<file path="src/rtl/bram_playback_sequencer.sv">
// Orbit-aligned arm/start/realign/stop sequencer for N_LINKS BRAM pattern players.
// Optional build macro BRAM_SEQ_AUTO_REARM_EN: DONE re-arms with the latched settings instead of idling.
module bram_playback_sequencer #(
    parameter int N_LINKS   = 12,
    parameter int CNT_WIDTH = 16
) (
    input  logic                 clk,
    input  logic                 aresetn,
    input  logic                 fc_orbitSync,
    input  logic                 cfg_arm,
    input  logic                 cfg_abort,
    input  logic [CNT_WIDTH-1:0] cfg_start_delay,
    input  logic [CNT_WIDTH-1:0] cfg_n_orbits,
    input  logic [N_LINKS-1:0]   cfg_link_mask,
    output logic [N_LINKS-1:0]   link_sync,
    output logic [N_LINKS-1:0]   link_enable,
    output logic [1:0]           seq_state,
    output logic                 seq_busy,
    output logic [CNT_WIDTH-1:0] orbit_count,
    output logic                 err_empty_mask
);

    typedef enum logic [1:0] {
        S_IDLE  = 2'd0,
        S_ARMED = 2'd1,
        S_RUN   = 2'd2,
        S_DONE  = 2'd3
    } state_t;

    state_t               state_q, state_d;
    logic [CNT_WIDTH-1:0] dly_q, dly_d;
    logic [CNT_WIDTH-1:0] norb_q, norb_d;
    logic [N_LINKS-1:0]   mask_q, mask_d;
    logic [CNT_WIDTH-1:0] cnt_q, cnt_d;
    logic [N_LINKS-1:0]   sync_q, sync_d;
    logic [N_LINKS-1:0]   en_q, en_d;
    logic                 busy_q, busy_d;
    logic                 err_q, err_d;
    logic [CNT_WIDTH-1:0] cnt_inc;
`ifdef BRAM_SEQ_AUTO_REARM_EN
    logic [CNT_WIDTH-1:0] delay_q, delay_d;
`endif

    function automatic logic [CNT_WIDTH-1:0] sat_inc(input logic [CNT_WIDTH-1:0] v);
        return (&v) ? v : v + CNT_WIDTH'(1);
    endfunction

    assign cnt_inc = sat_inc(cnt_q);

    always_comb begin
        state_d = state_q;
        dly_d   = dly_q;
        norb_d  = norb_q;
        mask_d  = mask_q;
        cnt_d   = cnt_q;
        sync_d  = '0;
        en_d    = en_q;
        err_d   = err_q;
`ifdef BRAM_SEQ_AUTO_REARM_EN
        delay_d = delay_q;
`endif
        case (state_q)
            S_IDLE: begin
                if (cfg_arm) begin
                    if (|cfg_link_mask) begin
                        state_d = S_ARMED;
                        dly_d   = cfg_start_delay;
                        norb_d  = cfg_n_orbits;
                        mask_d  = cfg_link_mask;
                        cnt_d   = '0;
                        err_d   = 1'b0;
`ifdef BRAM_SEQ_AUTO_REARM_EN
                        delay_d = cfg_start_delay;
`endif
                    end else begin
                        err_d = 1'b1;
                    end
                end
            end
            S_ARMED: begin
                if (cfg_abort) begin
                    state_d = S_IDLE;
                    en_d    = '0;
                end else if (fc_orbitSync) begin
                    if (dly_q != '0) begin
                        dly_d = dly_q - CNT_WIDTH'(1);
                    end else begin
                        state_d = S_RUN;
                        sync_d  = mask_q;
                        en_d    = mask_q;
                        cnt_d   = '0;
                    end
                end
            end
            S_RUN: begin
                if (cfg_abort) begin
                    state_d = S_IDLE;
                    en_d    = '0;
                end else if (fc_orbitSync) begin
                    cnt_d = cnt_inc;
                    // The stop point uses the orbit count latched at arm time, never the live input.
                    if ((norb_q != '0) && (cnt_inc == norb_q)) begin
                        state_d = S_DONE;
                        en_d    = '0;
                    end else begin
                        sync_d = mask_q;
                    end
                end
            end
            default: begin
`ifdef BRAM_SEQ_AUTO_REARM_EN
                state_d = S_ARMED;
                dly_d   = delay_q;
`else
                state_d = S_IDLE;
`endif
            end
        endcase
        busy_d = (state_d == S_ARMED) || (state_d == S_RUN);
    end

    always_ff @(posedge clk or negedge aresetn) begin
        if (!aresetn) begin
            state_q <= S_IDLE;
            dly_q   <= '0;
            norb_q  <= '0;
            mask_q  <= '0;
            cnt_q   <= '0;
            sync_q  <= '0;
            en_q    <= '0;
            busy_q  <= 1'b0;
            err_q   <= 1'b0;
`ifdef BRAM_SEQ_AUTO_REARM_EN
            delay_q <= '0;
`endif
        end else begin
            state_q <= state_d;
            dly_q   <= dly_d;
            norb_q  <= norb_d;
            mask_q  <= mask_d;
            cnt_q   <= cnt_d;
            sync_q  <= sync_d;
            en_q    <= en_d;
            busy_q  <= busy_d;
            err_q   <= err_d;
`ifdef BRAM_SEQ_AUTO_REARM_EN
            delay_q <= delay_d;
`endif
        end
    end

    assign link_sync      = sync_q;
    assign link_enable    = en_q;
    assign seq_state      = state_q;
    assign seq_busy       = busy_q;
    assign orbit_count    = cnt_q;
    assign err_empty_mask = err_q;

endmodule
</file>
<file path="config.mk">
export PLATFORM = asap7
export DESIGN_NAME = bram_playback_sequencer
export DESIGN_NICKNAME = d
export VERILOG_FILES = /design/src/rtl/bram_playback_sequencer.sv
export SDC_FILE = /design/constraint.sdc
export NUM_CORES = 1
export LEC_CHECK = 0
export BUFFER_PORTS_ARGS = -buffer_cell BUFx2_ASAP7_75t_R
export CAP_MARGIN = 20
export CORE_UTILIZATION = 40
export CORNER = TC
export DETAILED_ROUTE_END_ITERATION = 10
export PLACE_DENSITY = 0.69
export REMOVE_ABC_BUFFERS = 1
export SKIP_CTS_REPAIR_TIMING = 1
export SLEW_MARGIN = 20
export SYNTH_ARGS = -nofsm -noshare
export SYNTH_HDL_FRONTEND = slang
export SYNTH_SLANG_ARGS = --single-unit
export TNS_END_PERCENT = 50
</file>
<file path="constraint.sdc">
# times in ps, capacitances in fF
create_clock -name clk -period 470 [get_ports clk]
set_input_delay 47 -clock clk [delete_from_list [all_inputs] [get_ports clk]]
set_output_delay 47 -clock clk [all_outputs]
set_load 5 [all_outputs]
</file>
==> impl_results.md <==
* Status: finished, final reports clean
* Placed cell area at 87.71 µm²
* DR iter-0 viols at 109
* Top cells by area, synth: DFFASRHQNx1 44%, AO21x1 7.0%, OA21x2 5.3%
* Synth top area share at 0.4447
* CTS tree: done
* WL final at 1639 µm
* Finished Layout Cells at 865
* Die Width at 15.69 µm
* Max Cap Violations at 0
* Simple-gate portion of the synthesized area at 0.1992
* Vias in the first global route at 5237
* YS warnings at 1
* Vias at 5761
* Clock transition at path regs at 29 ps
* Sw power at 200.5 µW
* Main synth FF type: DFFASRHQNx1
* Fin crit period at 460.1 ps
* Yosys reg bits at 88
* Sw Share at 0.3864
* Buffers on Ports at 92
* GRT Total Usage at 0.08136
* Compound-cell area share of the yosys netlist at 0.2441
* Dominant cell by count in the synthesized netlist: DFFASRHQNx1
* Root Buffer: BUFx4
* Setup crit end kind: flip-flop
* Critical path class: reg2reg
* Design Area, Final at 92.48 µm²
* Avg WL per Cell at 1.895 µm
* FMAX at 2174 MHz
* Initial DRT Pass Iterations at 3
* Dpl cells at 812
* Final Skew at 5.115 ps
* Ys async rst share at 1.000
* Max-slew violation count at 0
* Num rows at 50
* CP Launch Type: flip-flop
* Nets@finish at 809
* Worst-Margin Slew at 208.2 ps
* CTS sink count at 88
* Share of layout cells above drive strength 1 at 0.3582
* Arrival @ worst endpoint at 522 ps
* Post-synthesis xor/xnor area fraction at 0.03440
* Max-slew headroom at 0.3495
* Clk network pwr share at 0.248
* Power Density at 5612 nW/µm²
* Number of routed nets with antenna violations at 0
* Int Pwr at 318.4 µW
* Flop pwr share at 0.465
* Synthesized cell area at 75.01 µm²
* Final setup viols at 0
* Post-Syn Instances at 544
* Synth cell types at 34
* Final GP Congestion at 0.5870
* Die H at 15.69 µm
* Commonest cells post-synth: 88 x DFFASRHQNx1, 73 x INVx1, 60 x AO21x1
* H-tree levels at 3
* Leakage at 69.46 nW
* Adder-cell share of the synthesized area at 0
* Clock Latency Late Sink at 67 ps
* Syn-to-layout area delta at 23.28%
* Largest net degree at the start of global routing at 66
* Largest family of logic cells by synthesized area: compound AO/OA/AOI/OAI gates
* Max VDD drop at 1587 µV
* CTS max path bufs at 2
* Total grt overflow at 0
* Core area at 184.4 µm²
* Min-delay worst type: in2reg
* Ports at 93
* Avg Inst Size Synth at 0.1379 µm²
* Top cell type by total area after synthesis: DFFASRHQNx1
* Period utilization at 0.9788
* RSZ-0062 raised after global routing: no
* Combinational power share at 0.287
* Sequential area share after synthesis at 0.4447
* Final hold vios at 0
* Worst EP required at 532 ps
* Hpwl dp at 1222 µm
* Die ar. at 246.3 µm²
* Starting density of the core at 0.4067
* Number of remaining DRC errors at 0
* Max FO, Critical Path at 12
* TritonCTS buffer count at 9
* First-pass GRT wire length at 2589 µm
* Number of diodes at 0
* Vias per cell at 6.660
* Fill cells at 960
-- power groups by stage --
stage,clock (mW),combinational [mW],sequential (mW)
after global routing,0.138,0.156,0.244
final,0.129,0.149,0.242
after detailed placement,0,0.143,0.246
after floorplan,0,0.115,0.241
after global placement,0,0.141,0.246
after CTS,0.131,0.144,0.241
-- path summary, 6_finish.rpt --
| path | start | end | slack, ps | cells past startpoint |
|---|---|---|---|---|
| worst max-delay path | orbit_count[10] | link_enable[5] | 10 | 8 |
| worst min-delay path | cfg_n_orbits[11] | norb_q[11] | 9 | 4 |
| worst max register to register | orbit_count[10] | link_enable[5] | 10 | 8 |
| worst min register to register | dly_q[4] | dly_q[4] | 55 | 1 |
| max in group asynchronous | aresetn | orbit_count[12] | 346 | 2 |
| min in group asynchronous | aresetn | dly_q[9] | 13 | 1 |
-- final cells by class --
| type | count | area [µm²] | share of cell area |
|---|---|---|---|
| clock buffers | 10 | 0.9914 | 0.01072 |
| clock inverters | 6 | 1.035 | 0.01119 |
| inverters | 73 | 3.193 | 0.03453 |
| multi-input cells | 350 | 35.88 | 0.3880 |
| flip-flops and latches | 88 | 33.36 | 0.3607 |
| well taps | 100 | 2.916 | 0.03153 |
| tie cells | 88 | 3.849 | 0.04162 |
| repair buffers | 150 | 11.26 | 0.1217 |
-- worst max-delay path: stages (launching register included) --
cell,delay (ps)
DFFASRHQNx1,74
OR4x1,53
OR4x2,64
OR3x1,34
AO32x1,30
OR4x1,35
OR5x1,56
OR4x2,69
AO21x2,35
-- cell usage in the layout (no fill, tap or decap), drive strengths merged, types with 3 or more instances in the layout --
cell         n
OR4         15
AND5         6
NAND2        5
TIEHI       88
AO221        3
INV         77
XNOR2       10
XOR2         6
BUF        160
NOR2        45
OA211        8
OR3         18
OAI21       11
AOI21       21
AND3        30
AND2        20
AND4         8
OAI22       11
DFFASRHQN   88
AO21        70
OR2          9
AOI22        3
OR5          4
OA21        39
-- through the flow --
step	setup WS [ps]	power, mW	utilization	hold WS (ps)	setup TNS [ps]
after floorplan	-40.84	0.3559	-	25.84	-624.2
after global placement	6.841	0.3872	0.4756	56.81	0
after detailed placement	2.259	0.3895	0.4756	57.02	0
after CTS	-2.230	0.5160	0.4866	-5.500	-14.29
after global routing	1.175	0.5386	0.5014	4.557	0
final	9.941	0.5190	0.5014	8.734	0
-- cells by family after synthesis --
group,count (synthesis)
compound gates,172
xor+xnor,16
buf+inv,105
flops,88
other cells,1
simple gates,162
-- flip-flops by register name, summed over array words and instances (netlist names) --
name / count
seq_state: 2
norb_q: 16
orbit_count: 16
mask_q: 12
err_empty_mask: 1
link_enable: 12
dly_q: 16
seq_busy: 1
link_sync: 12
-- metal layers --
layer  up-vias  track usage  wire (µm)
M1        2206            -          -
M2        3142       0.1859        610
M3         363       0.1659        823
M4          50      0.01972        156
M5           0      0.02483         47
M6           0            0          0
M7           -            0          0
Power figures use the tool's default switching activity.
